## config.mk

```make
export PLATFORM = ihp-sg13g2
export DESIGN_NAME = otter_lsu_flat
export DESIGN_NICKNAME = d
export VERILOG_FILES = /design/src/rtl/otter_lsu_pkg.sv /design/src/rtl/otter_lsu_if.sv /design/src/rtl/otter_lsu_load_align.sv /design/src/rtl/otter_lsu.sv /design/src/flat_wrapper.sv
export SDC_FILE = /design/constraint.sdc
export NUM_CORES = 1
export LEC_CHECK = 0
export ABC_AREA = 1
export ABC_CLOCK_PERIOD_IN_PS = 1700
export BUFFER_PORTS_ARGS = -buffer_cell sg13g2_buf_2
export CAP_MARGIN = 15
export CORE_ASPECT_RATIO = 1.4
export CORE_MARGIN = 20
export CORE_UTILIZATION = 57
export CTS_CLUSTER_DIAMETER = 150
export CTS_CLUSTER_SIZE = 7
export DETAILED_ROUTE_END_ITERATION = 7
export GPL_ROUTABILITY_DRIVEN = 0
export GPL_TIMING_DRIVEN = 0
export PLACE_DENSITY = 0.86
export REMOVE_ABC_BUFFERS = 1
export SLEW_MARGIN = 10
export SYNTH_ARGS = -nofsm -noshare
export SYNTH_HDL_FRONTEND = slang
export SYNTH_HIERARCHICAL = 1
export SYNTH_SLANG_ARGS = --single-unit
```

## constraint.sdc

```tcl
create_clock -name clk_i -period 1.7 [get_ports clk_i]
set_input_delay 0.17 -clock clk_i [delete_from_list [all_inputs] [get_ports clk_i]]
set_output_delay 0.17 -clock clk_i [all_outputs]
set_load 0.05 [all_outputs]
```

## src/rtl/otter_lsu_pkg.sv

```systemverilog
// rtl/otter_lsu_pkg.sv - shared state, size codes and crossing test for otter_lsu (RD1/STB exist only with LSU_MISALIGN_SPLIT_EN)
package otter_lsu_pkg;

  localparam logic [1:0] SZ_BYTE = 2'd0;
  localparam logic [1:0] SZ_HALF = 2'd1;
  localparam logic [1:0] SZ_WORD = 2'd2;

  localparam logic [31:0] IO_BASE_DEFAULT = 32'h1100_0000;

  typedef enum logic [2:0] {
    IDLE,
    RD0,
`ifdef LSU_MISALIGN_SPLIT_EN
    RD1,
    STB,
`endif
    RDW,
    ST,
    RSP
  } lsu_state_t;

  // An access crosses a word boundary when its bytes do not all fit in one aligned word
  function automatic logic is_crossing(input logic [1:0] size, input logic [1:0] off);
    return ((size == SZ_WORD) && (off != 2'd0)) || ((size == SZ_HALF) && (off == 2'd3));
  endfunction

endpackage

```

## src/rtl/otter_lsu_if.sv

```systemverilog
// rtl/otter_lsu_if.sv - request/response handshake and memory port 2 bundle for otter_lsu
interface otter_lsu_if;

  logic        req_valid;
  logic        req_ready;
  logic        req_we;
  logic [31:0] req_addr;
  logic [31:0] req_wdata;
  logic [1:0]  req_size;
  logic        req_sign;

  logic        rsp_valid;
  logic [31:0] rsp_rdata;
  logic        rsp_err;

  logic [31:0] mem_addr2;
  logic [31:0] mem_din2;
  logic        mem_write2;
  logic        mem_read2;
  logic [1:0]  mem_size;
  logic        mem_sign;
  logic [31:0] mem_dout2;

  modport master (
    output req_valid, req_we, req_addr, req_wdata, req_size, req_sign, mem_dout2,
    input  req_ready, rsp_valid, rsp_rdata, rsp_err,
    input  mem_addr2, mem_din2, mem_write2, mem_read2, mem_size, mem_sign
  );

  modport slave (
    input  req_valid, req_we, req_addr, req_wdata, req_size, req_sign, mem_dout2,
    output req_ready, rsp_valid, rsp_rdata, rsp_err,
    output mem_addr2, mem_din2, mem_write2, mem_read2, mem_size, mem_sign
  );

endinterface

```

## src/rtl/otter_lsu_load_align.sv

```systemverilog
// rtl/otter_lsu_load_align.sv - shifts a two-word window by the byte offset and extends to 32 bits
module otter_lsu_load_align
  import otter_lsu_pkg::*;
(
  input  logic [63:0] data_i,
  input  logic [1:0]  off_i,
  input  logic [1:0]  size_i,
  input  logic        sign_i,
  output logic [31:0] data_o
);

  logic [31:0] sh;

  assign sh = 32'(data_i >> {off_i, 3'b000});

  // Truncate to the access size and extend; sign_i=1 means zero-extend
  always_comb begin
    data_o = sh;
    case (size_i)
      SZ_BYTE: data_o = sign_i ? {24'h0, sh[7:0]}  : {{24{sh[7]}}, sh[7:0]};
      SZ_HALF: data_o = sign_i ? {16'h0, sh[15:0]} : {{16{sh[15]}}, sh[15:0]};
      default: data_o = sh;
    endcase
  end

endmodule

```

## src/rtl/otter_lsu.sv

```systemverilog
// rtl/otter_lsu.sv - OTTER port-2 load/store unit; define LSU_MISALIGN_SPLIT_EN to split word-crossing accesses
module otter_lsu
  import otter_lsu_pkg::*;
#(
  parameter logic [31:0] IO_BASE      = IO_BASE_DEFAULT,
  parameter int          ACTUAL_WIDTH = 14
) (
  input  logic       clk_i,
  input  logic       rst_n_i,
  otter_lsu_if.slave lsu
);

  localparam logic [32:0] RAM_END = 33'd4 << ACTUAL_WIDTH;

  lsu_state_t  state_q, state_d;
  logic [31:0] addr_q, wdata_q, rdata_q;
  logic [1:0]  size_q;
  logic        sign_q, err_q;
`ifdef LSU_MISALIGN_SPLIT_EN
  logic        cross_q;
  logic [31:0] lo_q;
  logic [1:0]  cnt_q;
  logic [1:0]  cnt_last;
`endif

  logic        accept;
  logic        req_cross, req_hole, req_err;
  logic [1:0]  req_span;
  logic [32:0] req_last;

  logic [63:0] al_data;
  logic [1:0]  al_off, al_size;
  logic        al_sign;
  logic [31:0] al_out;

  assign lsu.req_ready = (state_q == IDLE) || (state_q == RSP);
  assign accept        = lsu.req_valid && lsu.req_ready;
  assign lsu.rsp_err   = (state_q == RSP) && err_q;
  assign lsu.rsp_rdata = (state_q == RSP) ? rdata_q : 32'h0;

  // Classify the incoming request: illegal size, crossing, or touching the unmapped hole
  always_comb begin
    req_cross = is_crossing(lsu.req_size, lsu.req_addr[1:0]);
    case (lsu.req_size)
      SZ_BYTE: req_span = 2'd0;
      SZ_HALF: req_span = 2'd1;
      default: req_span = 2'd3;
    endcase
    req_last = {1'b0, lsu.req_addr} + {31'd0, req_span};
    req_hole = ({1'b0, lsu.req_addr} < {1'b0, IO_BASE}) && (req_last >= RAM_END);
    req_err  = (lsu.req_size == 2'd3) || (req_cross && (lsu.req_addr >= IO_BASE)) || req_hole;
`ifndef LSU_MISALIGN_SPLIT_EN
    req_err  = req_err || req_cross;
`endif
  end

  // Aligned and MMIO loads pass memory data through; crossing loads merge lo/hi words
  always_comb begin
    al_data = {32'h0, lsu.mem_dout2};
    al_off  = 2'd0;
    al_size = SZ_WORD;
    al_sign = 1'b1;
`ifdef LSU_MISALIGN_SPLIT_EN
    if (cross_q) begin
      al_data = {lsu.mem_dout2, lo_q};
      al_off  = addr_q[1:0];
      al_size = size_q;
      al_sign = sign_q;
    end
`endif
  end

  otter_lsu_load_align u_align (
    .data_i (al_data),
    .off_i  (al_off),
    .size_i (al_size),
    .sign_i (al_sign),
    .data_o (al_out)
  );

`ifdef LSU_MISALIGN_SPLIT_EN
  assign cnt_last = (size_q == SZ_HALF) ? 2'd1 : 2'd3;
`endif

  // Next state and memory strobes, decoded from the current state and latched request
  always_comb begin
    state_d        = state_q;
    lsu.rsp_valid  = 1'b0;
    lsu.mem_read2  = 1'b0;
    lsu.mem_write2 = 1'b0;
    lsu.mem_addr2  = 32'h0;
    lsu.mem_din2   = 32'h0;
    lsu.mem_size   = SZ_BYTE;
    lsu.mem_sign   = 1'b0;
    case (state_q)
      IDLE, RSP: begin
        lsu.rsp_valid = (state_q == RSP);
        if (!accept)            state_d = IDLE;
        else if (req_err)       state_d = RSP;
        else if (!lsu.req_we)   state_d = RD0;
`ifdef LSU_MISALIGN_SPLIT_EN
        else if (req_cross)     state_d = STB;
`endif
        else                    state_d = ST;
      end
      RD0: begin
        lsu.mem_read2 = 1'b1;
        lsu.mem_addr2 = addr_q;
        lsu.mem_size  = size_q;
        lsu.mem_sign  = sign_q;
        state_d       = RDW;
`ifdef LSU_MISALIGN_SPLIT_EN
        if (cross_q) begin
          lsu.mem_addr2 = {addr_q[31:2], 2'b00};
          lsu.mem_size  = SZ_WORD;
          lsu.mem_sign  = 1'b0;
          state_d       = RD1;
        end
`endif
      end
`ifdef LSU_MISALIGN_SPLIT_EN
      RD1: begin
        lsu.mem_read2 = 1'b1;
        lsu.mem_addr2 = {addr_q[31:2], 2'b00} + 32'd4;
        lsu.mem_size  = SZ_WORD;
        state_d       = RDW;
      end
      STB: begin
        lsu.mem_write2 = 1'b1;
        lsu.mem_addr2  = addr_q + {30'd0, cnt_q};
        lsu.mem_din2   = {24'h0, wdata_q[{cnt_q, 3'b000} +: 8]};
        lsu.mem_size   = SZ_BYTE;
        if (cnt_q == cnt_last) state_d = RSP;
      end
`endif
      RDW: state_d = RSP;
      ST: begin
        lsu.mem_write2 = 1'b1;
        lsu.mem_addr2  = addr_q;
        lsu.mem_din2   = wdata_q;
        lsu.mem_size   = size_q;
        lsu.mem_sign   = sign_q;
        state_d        = RSP;
      end
      default: state_d = IDLE;
    endcase
  end

  // State register; reset abandons any request in flight
  always_ff @(posedge clk_i or negedge rst_n_i) begin
    if (!rst_n_i) state_q <= IDLE;
    else          state_q <= state_d;
  end

  // Latch the request on accept, then collect load data and step the byte counter
  always_ff @(posedge clk_i or negedge rst_n_i) begin
    if (!rst_n_i) begin
      addr_q  <= 32'h0;
      wdata_q <= 32'h0;
      rdata_q <= 32'h0;
      size_q  <= SZ_BYTE;
      sign_q  <= 1'b0;
      err_q   <= 1'b0;
`ifdef LSU_MISALIGN_SPLIT_EN
      cross_q <= 1'b0;
      lo_q    <= 32'h0;
      cnt_q   <= 2'd0;
`endif
    end else if (accept) begin
      addr_q  <= lsu.req_addr;
      wdata_q <= lsu.req_wdata;
      size_q  <= lsu.req_size;
      sign_q  <= lsu.req_sign;
      err_q   <= req_err;
      rdata_q <= 32'h0;
`ifdef LSU_MISALIGN_SPLIT_EN
      cross_q <= req_cross;
      cnt_q   <= 2'd0;
`endif
    end else begin
      if (state_q == RDW) rdata_q <= al_out;
`ifdef LSU_MISALIGN_SPLIT_EN
      if (state_q == RD1) lo_q  <= lsu.mem_dout2;
      if (state_q == STB) cnt_q <= cnt_q + 2'd1;
`endif
    end
  end

endmodule

```

## src/flat_wrapper.sv

```systemverilog
// flat-port wrapper written by rule: the top's interface ports become plain ports
module otter_lsu_flat import otter_lsu_pkg::*;
#(
  parameter logic [31:0] IO_BASE      = IO_BASE_DEFAULT,
  parameter int          ACTUAL_WIDTH = 14
)
  (clk_i, rst_n_i, lsu_req_valid, lsu_req_we, lsu_req_addr, lsu_req_wdata, lsu_req_size, lsu_req_sign, lsu_mem_dout2, lsu_req_ready, lsu_rsp_valid, lsu_rsp_rdata, lsu_rsp_err, lsu_mem_addr2, lsu_mem_din2, lsu_mem_write2, lsu_mem_read2, lsu_mem_size, lsu_mem_sign);
  otter_lsu_if lsu_i ();
  input  logic clk_i;
  input  logic rst_n_i;
  input wire logic [$bits(lsu_i.req_valid)-1:0] lsu_req_valid;
  input wire logic [$bits(lsu_i.req_we)-1:0] lsu_req_we;
  input wire logic [$bits(lsu_i.req_addr)-1:0] lsu_req_addr;
  input wire logic [$bits(lsu_i.req_wdata)-1:0] lsu_req_wdata;
  input wire logic [$bits(lsu_i.req_size)-1:0] lsu_req_size;
  input wire logic [$bits(lsu_i.req_sign)-1:0] lsu_req_sign;
  input wire logic [$bits(lsu_i.mem_dout2)-1:0] lsu_mem_dout2;
  output wire logic [$bits(lsu_i.req_ready)-1:0] lsu_req_ready;
  output wire logic [$bits(lsu_i.rsp_valid)-1:0] lsu_rsp_valid;
  output wire logic [$bits(lsu_i.rsp_rdata)-1:0] lsu_rsp_rdata;
  output wire logic [$bits(lsu_i.rsp_err)-1:0] lsu_rsp_err;
  output wire logic [$bits(lsu_i.mem_addr2)-1:0] lsu_mem_addr2;
  output wire logic [$bits(lsu_i.mem_din2)-1:0] lsu_mem_din2;
  output wire logic [$bits(lsu_i.mem_write2)-1:0] lsu_mem_write2;
  output wire logic [$bits(lsu_i.mem_read2)-1:0] lsu_mem_read2;
  output wire logic [$bits(lsu_i.mem_size)-1:0] lsu_mem_size;
  output wire logic [$bits(lsu_i.mem_sign)-1:0] lsu_mem_sign;
  assign lsu_i.req_valid = lsu_req_valid;
  assign lsu_i.req_we = lsu_req_we;
  assign lsu_i.req_addr = lsu_req_addr;
  assign lsu_i.req_wdata = lsu_req_wdata;
  assign lsu_i.req_size = lsu_req_size;
  assign lsu_i.req_sign = lsu_req_sign;
  assign lsu_i.mem_dout2 = lsu_mem_dout2;
  assign lsu_req_ready = lsu_i.req_ready;
  assign lsu_rsp_valid = lsu_i.rsp_valid;
  assign lsu_rsp_rdata = lsu_i.rsp_rdata;
  assign lsu_rsp_err = lsu_i.rsp_err;
  assign lsu_mem_addr2 = lsu_i.mem_addr2;
  assign lsu_mem_din2 = lsu_i.mem_din2;
  assign lsu_mem_write2 = lsu_i.mem_write2;
  assign lsu_mem_read2 = lsu_i.mem_read2;
  assign lsu_mem_size = lsu_i.mem_size;
  assign lsu_mem_sign = lsu_i.mem_sign;
  otter_lsu #(.IO_BASE(IO_BASE), .ACTUAL_WIDTH(ACTUAL_WIDTH)) u_core (.clk_i(clk_i), .rst_n_i(rst_n_i), .lsu(lsu_i));
endmodule
```

==> impl_metrics.ini, run 1 <==
[synth]
avgSynthCellArea_um2 = 15.20
post-synth-top-area-fraction_pct = 47.03
synth_top_area_cell = dfrbpq_1
synth_warnings = 5
synth-seq-cells = 103
netlist_instances = 706
synth_ff_type = dfrbpq_1
synth_commonest_cells = nand2_1 (141), dfrbpq_1 (103), nand3_1 (88)
synth_cell_types = 25
synth_area_mm2 = 0.01073
synthTopCellsByArea = dfrbpq_1 (47%), mux2_1 (10%), nand2_1 (9.5%)
ys_seq_area_share_pct = 47.03
synth.most_common_cell = nand2_1

[power_and_ir_drop]
pwr_density_cell_mw_per_mm2 = 556.8
p_leak_nw = 384.5
peakVddDrop_mv = 19.58

[sta]
fin_setup_tns_ns = 0
drv_fanout = 1
worst_pin_slew_ns = 0.9550
setup_viol = 0
finalHoldViolCount = 0
slew_viol_final = 0
slew-limit-headroom_pct = 61.91
finClkSkew_ns = 0.002591
fin_crit_ns = 1.610
finalWorstSetupSlack_ns = 0.09029
max_freq_ghz = 0.6212
holdWs_ns = 0.05287
period_share_pct = 94.69

[outcome]
outcome = complete, but fails checks
violations = max-fanout violations

[placement]
dp_cells = 968
place_area_mm2 = 0.01277
port_buffers = 206
hpwlAfterDp_um = 20130
pre_cts_ws_ns = -0.1902

[floorplan]
ioPinCount = 207
die_x_um = 156.0
rows = 42
die_area_mm2 = 0.03156
core_area_mm2 = 0.01837
start_util_pct = 58.43
die_y_um = 202.3
tap_cells = 0

[layout]
stdcell_count = 995
finalNetCount = 1091
final_cell_area_mm2 = 0.01375
fillCellCount = 854
antenna_cells = 0
multi_input_area_mm2 = 0.004788
drive_gt1_share_pct = 25.63
seqCellArea_mm2 = 0.005046
syn_to_final_growth_pct = 28.12

[cts]
cts_tree = built
cts_made_buffers = 17
clk_pin_slew_ns = 0.03
htree_num_levels = 4
clock_latency_ns = 0.29
cts_root_buf = buf_8
clockBufferDepth = 2
cts_sinks = 103

[critical_path]
crit_type = flop to output pin
critical_path.max_fanout = 8
cp_cell_sequence = inv_1 > nor2_1 > inv_2 > buf_1 > buf_4 > nor2_2 > inv_4 > buf_2 > nor2b_1 > buf_2
required_ns = 1.53
worst_path_largest_cell_delay_ns = 0.19
end_kind = output pin
crit_top_cell = buf_2
cp.arrival_ns = 1.44
critPathLaunchType = flop
worst_path_max_delay_cell = dfrbpq_1

[drt]
drtAntennaViolNets = 0
dr.first_iter.drc_count = 350
route.detailed.drc = 0
via_per_inst = 5.364
drt_wl_total_um = 25340
drtPass1Iterations = 4
wl_per_cell_um = 25.47
vias = 5337

[global_routing]
grt_pass1_vias = 5317
grt_usage_pct = 10.65
grt_pass1_wl_um = 37860
antenna_found_initial = 0
grt_remaining_overflow = 0
grt_start_max_net_pins = 56

[flow_run]
maxCapViolations = 0

[worst_hold_path]
hold_path_class = input port to flop
==> stage by stage <==
| stage | power (mW) | utilization [%] |
|---|---|---|
| 2_1_floorplan | 5.066 | - |
| 3_3_place_gp | 5.443 | 67.30 |
| 3_5_place_dp | 5.499 | 69.55 |
| 4_1_cts | 7.642 | 74.36 |
| 5_1_grt | 7.914 | 74.86 |
| 6_report | 7.655 | 74.86 |
==> cell families (layout without fill, tap and decap cells) <==
family | count (synthesis) | in the layout | share of synthesized area, %
mux | 60 | 60 | 10.15
simple gates | 365 | 365 | 28.20
buf+inv | 106 | 349 | 8.455
flops | 103 | 103 | 47.03
compound gates | 70 | 70 | 6.034
other cells | 2 | 48 | 0.1353
==> critical path: cells and delay by family (launching register included) <==
family / cells / cell delay, ns
buf+inv: 7 / 0.69
simple gates: 3 / 0.27
flops: 1 / 0.19
==> what timing repair did <==
| action | in CTS | in global routing |
|---|---|---|
| endpoints found under the setup margin | 34 | 48 |
| hold endpoints to repair | 0 | 0 |
| gates resized for setup | 24 | 13 |
| setup buffers | 0 | 4 |
| hold buffers | 0 | 0 |
| pin swaps | 0 | 2 |
==> flip-flops by register name (all words and copies together), names as in the netlist <==
register / count
u_core/err_q: 1
u_core/state_q: 3
u_core/addr_q: 32
u_core/wdata_q: 32
u_core/size_q: 2
u_core/rdata_q: 32
u_core/sign_q: 1
==> cell usage in the layout, fill, tap and decap left out <==
cell type | synthesis | routed
a21oi_1 | 16 | 16
a22oi_1 | 7 | 7
and2_1 | 8 | 8
buf_1 | 17 | 47
buf_16 | 0 | 16
buf_2 | 14 | 205
buf_4 | 6 | 6
buf_8 | 10 | 7
dfrbpq_1 | 103 | 103
inv_1 | 52 | 61
inv_2 | 7 | 6
inv_4 | 0 | 1
mux2_1 | 60 | 60
nand2_1 | 141 | 139
nand2_2 | 1 | 3
nand2b_1 | 1 | 1
nand2b_2 | 1 | 1
nand3_1 | 88 | 88
nand4_1 | 2 | 2
nor2_1 | 30 | 30
nor2_2 | 4 | 4
nor2b_1 | 87 | 82
nor2b_2 | 0 | 5
nor3_1 | 1 | 1
nor3_2 | 1 | 1
o21ai_1 | 47 | 47
tiehi | 1 | 3
tielo | 1 | 45
==> routing by layer <==
layer | GRT usage (%) | wire [um]
Metal4 | 0.05688 | 482
Metal3 | 16.87 | 11500
Metal5 | 0 | 0
Metal2 | 26.66 | 13360
==> power breakdown <==
group          internal [mW]  switching [mW]
clock network           1.42           0.699
logic                  0.693           0.762
registers               3.93           0.148
==> final timing paths <==
| path | startpoint | end | slack [ns] | cells after the start |
|---|---|---|---|---|
| worst max-delay path | u_core/state_q[0] | lsu_mem_din2[4] | 0.09 | 10 |
| max in group asynchronous | rst_n_i | u_core/wdata_q[30] | 0.65 | 5 |
| worst min-delay path | lsu_req_we | u_core/state_q[1] | 0.05 | 3 |
| min in group asynchronous | rst_n_i | u_core/state_q[0] | 0.43 | 3 |
| worst max register to register | u_core/state_q[1] | u_core/rdata_q[6] | 0.18 | 11 |
| worst min register to register | u_core/rdata_q[22] | u_core/rdata_q[22] | 0.29 | 2 |
==> area by class of cell <==
class | count | share of cell area [%]
Inverter | 59 | 2.455
Clock buffer | 17 | 5.451
Clock inverter | 9 | 0.3563
Tie cell | 48 | 2.534
Multi-Input combinational cell | 495 | 34.83
Timing Repair Buffer | 264 | 17.67
Sequential cell | 103 | 36.70
Note: power is estimated with default switching activity, not from simulation.
==> run 2, diff against run 1 <==
--- a/config.mk
+++ b/config.mk
@@ -6,18 +6,19 @@
 export NUM_CORES = 1
 export LEC_CHECK = 0
 export ABC_AREA = 1
-export ABC_CLOCK_PERIOD_IN_PS = 1700
+export ABC_CLOCK_PERIOD_IN_PS = 1500
 export BUFFER_PORTS_ARGS = -buffer_cell sg13g2_buf_2
 export CAP_MARGIN = 15
 export CORE_ASPECT_RATIO = 1.4
 export CORE_MARGIN = 20
-export CORE_UTILIZATION = 57
+export CORE_UTILIZATION = 54
+export CTS_BUF_LIST = sg13g2_buf_8
 export CTS_CLUSTER_DIAMETER = 150
 export CTS_CLUSTER_SIZE = 7
 export DETAILED_ROUTE_END_ITERATION = 7
 export GPL_ROUTABILITY_DRIVEN = 0
 export GPL_TIMING_DRIVEN = 0
-export PLACE_DENSITY = 0.86
+export PLACE_DENSITY = 0.82
 export REMOVE_ABC_BUFFERS = 1
 export SLEW_MARGIN = 10
 export SYNTH_ARGS = -nofsm -noshare
==> constraint.sdc (replaced) <==
create_clock -name clk_i -period 1.5 [get_ports clk_i]
set_input_delay 0.15 -clock clk_i [delete_from_list [all_inputs] [get_ports clk_i]]
set_output_delay 0.15 -clock clk_i [all_outputs]
set_load 0.05 [all_outputs]
==> run 2 against run 1 <==
Effect of this change:
- the run still ends with max-fanout violations unresolved
- via count rose by 2.7%
- combinational power increased by 16%
- power up 1.8%
- worst hold slack better by 0.041 ns
- global-route usage down 0.40 points
- final cell count up 0.40%
- clock skew rose by 0.0035 ns
- sequential power is 13% higher
==> impl_metrics.ini, run 2 (synthesized netlist as in run 1, its figures left out) <==
[outcome]
outcome = complete, but fails checks
violations = max-fanout violations

[drt]
drtAntennaViolNets = 0
wl_metal2_um = 13190
vias = 5479
drt_wl_total_um = 25480
via_per_inst = 5.484
wl_per_cell_um = 25.51
metal4_length_um = 470
drtPass1Iterations = 4
route.detailed.drc = 0
dr.first_iter.drc_count = 251
routed-wl-metal3_um = 11820
dr.max_layer_used = Metal4

[global_routing]
grt_pass1_vias = 5497
antenna_found_initial = 0
grt_pass1_wl_um = 37970
grt_remaining_overflow = 0
grt_start_max_net_pins = 56
grt_usage_pct = 10.25

[cts]
cts_root_buf = buf_8
htree_num_levels = 4
clk_pin_slew_ns = 0.03
clockBufferDepth = 2
cts_made_buffers = 17
cts_hold_buffers = 0
cts_sinks = 103
clock_latency_ns = 0.24
cts_tree = built

[sta]
worst_pin_slew_ns = 0.8584
finClkSkew_ns = 0.006056
slew-limit-headroom_pct = 65.76
setup_viol = 0
drv_fanout = 1
period_share_pct = 96.11
max_freq_ghz = 0.6936
slew_viol_final = 0
fin_crit_ns = 1.442
finalHoldViolCount = 0
holdWs_ns = 0.09431

[placement]
port_buffers = 206
dp_cells = 970
hpwlAfterDp_um = 20060

[floorplan]
tap_cells = 0
core_area_mm2 = 0.01927
die_y_um = 206.8
ioPinCount = 207
rows = 43
die_area_mm2 = 0.03291
start_util_pct = 55.68
die_x_um = 159.1

[power_and_ir_drop]
p_sw_mw = 1.694
pwr_density_cell_mw_per_mm2 = 576.0
intPower_mw = 6.099
power_frac_seq_pct = 59.2
p_sw_share_pct = 21.74
combPwrFrac_pct = 21.5
p_leak_nw = 439.4
pwr-share-clk_pct = 19.3
peakVddDrop_mv = 12.76

[critical_path]
critPathLaunchType = flop
required_ns = 1.35
critical_path.max_fanout = 8
cp.arrival_ns = 1.29
crit_type = flop to output pin
end_kind = output pin

[layout]
fin_util_pct = 70.21
drive_gt1_share_pct = 25.83
syn_to_final_growth_pct = 26.09
stdcell_count = 999
antenna_cells = 0
fillCellCount = 973
largest_registers = u_core/addr_q (32), u_core/rdata_q (32), u_core/wdata_q (32)
layout_common_cells = buf_2 (198), nand2_1 (140), dfrbpq_1 (103), nand3_1 (88), nor2b_1 (81)
layout_commonest_cell = buf_2
finalNetCount = 1095

[worst_hold_path]
hold_path_class = input port to flop

[flow_run]
maxCapViolations = 0
[run 2: cell count changes in the layout (fill, tap and decap cells not counted)]
cell	change
buf_8	+21
buf_16	-16
buf_2	-7
buf_4	+5
buf_1	+1
inv_2	+1
inv_4	-1
nand2_1	+1
nand2_2	-1
nor2b_1	-1
nor2b_2	+1
[run 2: critical path, stage by stage, from the launching register on]
cell      delay (ns)
dfrbpq_1        0.19
inv_1           0.06
nor2_1          0.07
inv_2           0.05
buf_4           0.10
nor2_2          0.07
inv_2           0.06
buf_4           0.11
buf_4           0.11
nor2b_1         0.12
buf_8           0.12
[run 2: what timing repair did]
action | CTS | global route
setup buffers | 1 | 5
setup endpoints to repair | 81 | 64
gates resized for setup | 23 | 31
pin swaps | 1 | 1
[run 2: area by class of cell]
| cell class | instances | area (um^2) | area share [%] |
|---|---|---|---|
| Clock buffer | 17 | 401.0 | 2.964 |
| Clock inverter | 9 | 48.99 | 0.3621 |
| Inverter | 59 | 333.9 | 2.467 |
| Multi-Input combinational cell | 495 | 4788 | 35.39 |
| Sequential cell | 103 | 5046 | 37.29 |
| Tie cell | 48 | 348.4 | 2.575 |
| Timing Repair Buffer | 268 | 2564 | 18.95 |
[run 2: final timing paths]
kind | start | to | slack (ns) | cells past startpoint
max | u_core/state_q[0] | lsu_mem_din2[22] | 0.06 | 10
min | lsu_req_we | u_core/state_q[1] | 0.09 | 3
max reg2reg | u_core/state_q[1] | u_core/wdata_q[14] | 0.07 | 7
min reg2reg | u_core/size_q[1] | u_core/size_q[1] | 0.29 | 2
max in group asynchronous | rst_n_i | u_core/rdata_q[20] | 0.66 | 4
min in group asynchronous | rst_n_i | u_core/state_q[2] | 0.30 | 2
[run 2: layer usage]
layer	GRT usage, %	up-vias
Metal4	0	0
Metal5	0	-
Metal3	16.68	92
Metal1	-	2898
Metal2	25.44	2489
[run 2: power by group through the flow]
stage                     logic, mW  registers, mW  clock network [mW]
after CTS                      1.63           4.61                1.53
after floorplan                1.15           4.59                   0
after detailed placement       1.60           4.64                   0
after global routing           1.82           4.65                1.62
final                          1.68           4.62                1.50
after global placement         1.55           4.63                   0
[run 2: through the flow]
step	setup WS (ns)	power [mW]	area, um^2	setup TNS (ns)
floorplan	-0.4534	5.742	10490	-31.86
CTS	0.0004630	7.761	13330	0
global route	-0.04788	8.082	13530	-0.2875
finish	0.05832	7.794	13530	0
global placement	-0.8010	6.178	12360	-63.48
detailed placement	-0.3543	6.238	12790	-5.734
==> run 3, diff against run 2 <==
--- a/config.mk
+++ b/config.mk
@@ -5,11 +5,11 @@
 export SDC_FILE = /design/constraint.sdc
 export NUM_CORES = 1
 export LEC_CHECK = 0
-export ABC_AREA = 1
+export ABC_AREA = 0
 export ABC_CLOCK_PERIOD_IN_PS = 1500
 export BUFFER_PORTS_ARGS = -buffer_cell sg13g2_buf_2
 export CAP_MARGIN = 15
-export CORE_ASPECT_RATIO = 1.4
+export CORE_ASPECT_RATIO = 1.5
 export CORE_MARGIN = 20
 export CORE_UTILIZATION = 54
 export CTS_BUF_LIST = sg13g2_buf_8
==> run 3 against run 2 <==
Effect of this change:
- the run still ends with max-fanout violations unresolved
- combinational power decreased by 18%
- sequential share of layout area increased by 0.71 points
- first-iteration DRC count decreased by 6.4%
- sequential power decreased by 2%
- register-to-register slack improved by 0.08 ns
- design area decreased by 1.8%
- critical endpoint is now lsu_mem_din2[0]
- critical path depth decreased by 3
- area after synthesis decreased by 0.76%
- synthesized cell count decreased by 31%
- via count decreased by 17%
- setup slack improved by 0.053 ns
- critical path type unchanged
- highest routed layer unchanged
- die area decreased by 0.37%
==> impl_metrics.ini, run 3 <==
[outcome]
outcome = complete, but fails checks
violations = max-fanout violations

[synth]
ys_seq_area_share_pct = 47.38
synth_warnings = 5
synthTopCellsByArea = dfrbpq_1 (47%), and2_1 (13%), mux4_1 (12%)
post-synth-top-area-fraction_pct = 47.38
synth_cell_types = 27
synth_area_mm2 = 0.01065
synth_top_area_cell = dfrbpq_1
synth_ff_type = dfrbpq_1
synth_commonest_cells = and2_1 (154), dfrbpq_1 (103), mux2_1 (66)
synth-seq-cells = 103
avgSynthCellArea_um2 = 21.96
synth.most_common_cell = and2_1
netlist_instances = 485

[power_and_ir_drop]
pwr_density_cell_mw_per_mm2 = 555.3
combPwrFrac_pct = 18.5
peakVddDrop_mv = 8.364
pwr-share-clk_pct = 20.3
p_sw_share_pct = 20.45
p_sw_mw = 1.508
power_frac_seq_pct = 61.1
intPower_mw = 5.867
p_leak_nw = 451.2

[drt]
drt_wl_total_um = 23840
drtPass1Iterations = 4
vias = 4546
wl_per_cell_um = 29.95
via_per_inst = 5.711
dr.first_iter.drc_count = 235
drtAntennaViolNets = 0
route.detailed.drc = 0

[layout]
largest_registers = u_core/addr_q (32), u_core/rdata_q (32), u_core/wdata_q (32)
layout_common_cells = buf_2 (204), and2_1 (152), dfrbpq_1 (102), mux2_1 (66), a21o_1 (57)
finalNetCount = 892
antenna_cells = 0
stdcell_count = 796
syn_to_final_growth_pct = 24.72
fillCellCount = 887
drive_gt1_share_pct = 31.16
layout_commonest_cell = buf_2
fin_util_pct = 69.90

[floorplan]
ioPinCount = 207
rows = 44
die_area_mm2 = 0.03279
start_util_pct = 56.04
core_area_mm2 = 0.01900
die_x_um = 154.7
tap_cells = 0
die_y_um = 212.0

[sta]
holdWs_ns = 0.1097
drv_fanout = 1
slew-limit-headroom_pct = 90.07
rsz0062_at_grt = false
slew_viol_final = 0
fin_crit_ns = 1.389
finalHoldViolCount = 0
period_share_pct = 92.61
fin_setup_tns_ns = 0
max_freq_ghz = 0.7199
setup_viol = 0
finalWorstSetupSlack_ns = 0.1109
finClkSkew_ns = 0.001939
worst_pin_slew_ns = 0.2489

[cts]
clockBufferDepth = 2
clock_latency_ns = 0.23
cts_root_buf = buf_8
cts_made_buffers = 17
cts_hold_buffers = 0
clk_pin_slew_ns = 0.03
cts_tree = built
cts_sinks = 103
htree_num_levels = 4

[critical_path]
crit_type = flop to output pin
worst-path-buf-inv = 4
crit_top_cell = buf_4
worst_path_largest_cell_delay_ns = 0.20
worst_path_max_delay_cell = dfrbpq_2
required_ns = 1.35
end_kind = output pin
startpoint = u_core/state_q[0]
critPathLaunchType = flop
critical_path.max_fanout = 8
cp.arrival_ns = 1.24
cp_cell_sequence = nor2b_2 > buf_2 > and2_2 > buf_8 > buf_4 > and2_1 > buf_4
r2r_start = u_core/state_q[1]
critical-path-top-delay-family = buffers and inverters

[global_routing]
grt_usage_pct = 9.743
antenna_found_initial = 0
grt_start_max_net_pins = 35
grt_pass1_wl_um = 35600
grt_remaining_overflow = 0
grt_pass1_vias = 4793

[flow_run]
maxCapViolations = 0

[placement]
pre_cts_ws_ns = -0.01770
hpwlAfterDp_um = 19460
port_buffers = 206
dp_cells = 768

[worst_hold_path]
hold_path_class = input port to flop
min-delay-start = lsu_req_wdata[26]
## run 3: cell count changes after synthesis, sizes merged, moves of 43 or more
cell	change
a21o	+57
and2	+146
inv	-58
nand2	-140
nand3	-88
nor2b	-85
o21ai	-43
## run 3: per-layer routing
layer	vias up	wire, um	global-route usage, %
Metal5	-	0	0
Metal4	0	473	0.1110
Metal3	69	10080	14.18
Metal2	2096	13280	26.08
Metal1	2381	-	-
## run 3: final timing paths
check / to / slack, ns / cells after the start
worst min-delay path: u_core/wdata_q[26] / 0.11 / 2
min in group asynchronous: u_core/state_q[2] / 0.41 / 3
worst min register to register: u_core/addr_q[1] / 0.30 / 2
worst max register to register: u_core/addr_q[14] / 0.15 / 6
worst max-delay path: lsu_mem_din2[0] / 0.11 / 7
max in group asynchronous: u_core/wdata_q[6] / 0.50 / 5
## run 3: power groups by stage
| stage | logic, mW | registers (mW) | clock network [mW] |
|---|---|---|---|
| floorplan | 0.936 | 4.48 | 0 |
| global placement | 1.28 | 4.52 | 0 |
| detailed placement | 1.32 | 4.54 | 0 |
| CTS | 1.34 | 4.51 | 1.52 |
| global route | 1.47 | 4.55 | 1.63 |
| finish | 1.37 | 4.51 | 1.50 |
## run 3: final cells by class
| cell class | instances | area (um^2) | area share (%) |
|---|---|---|---|
| Sequential cell | 103 | 5048 | 38.01 |
| Multi-Input combinational cell | 339 | 4903 | 36.91 |
| Timing Repair Buffer | 269 | 2455 | 18.48 |
| Tie cell | 58 | 420.9 | 3.169 |
| Clock buffer | 17 | 401.0 | 3.019 |
| Clock inverter | 9 | 48.99 | 0.3689 |
| Inverter | 1 | 5.443 | 0.04098 |
## run 3: cells by family after synthesis
| logic type | after synthesis | synth area share (%) |
|---|---|---|
| compound gates | 65 | 7.480 |
| simple gates | 173 | 14.89 |
| other cells | 2 | 0.1363 |
| flops | 103 | 47.38 |
| mux | 101 | 23.60 |
| buf+inv | 41 | 6.509 |
## run 3: worst register-to-register path: stages (launching register included)
cell and delay, ns:
dfrbpq_1 0.21, nor2_2 0.12, and2_1 0.14, buf_1 0.12, buf_1 0.16, buf_1 0.24
mux2_1 0.23
## run 3: stage by stage
step	power, mW	area [um^2]
after floorplan	5.413	10370
after global placement	5.798	12240
after detailed placement	5.857	12680
after CTS	7.374	13190
after global routing	7.648	13280
final	7.376	13280
## run 3: repair_timing
action                     in CTS  in global routing
resized for setup              20                 16
setup endpoints to repair      64                 67
setup buffers                   0                  5
pin swaps                       0                  2
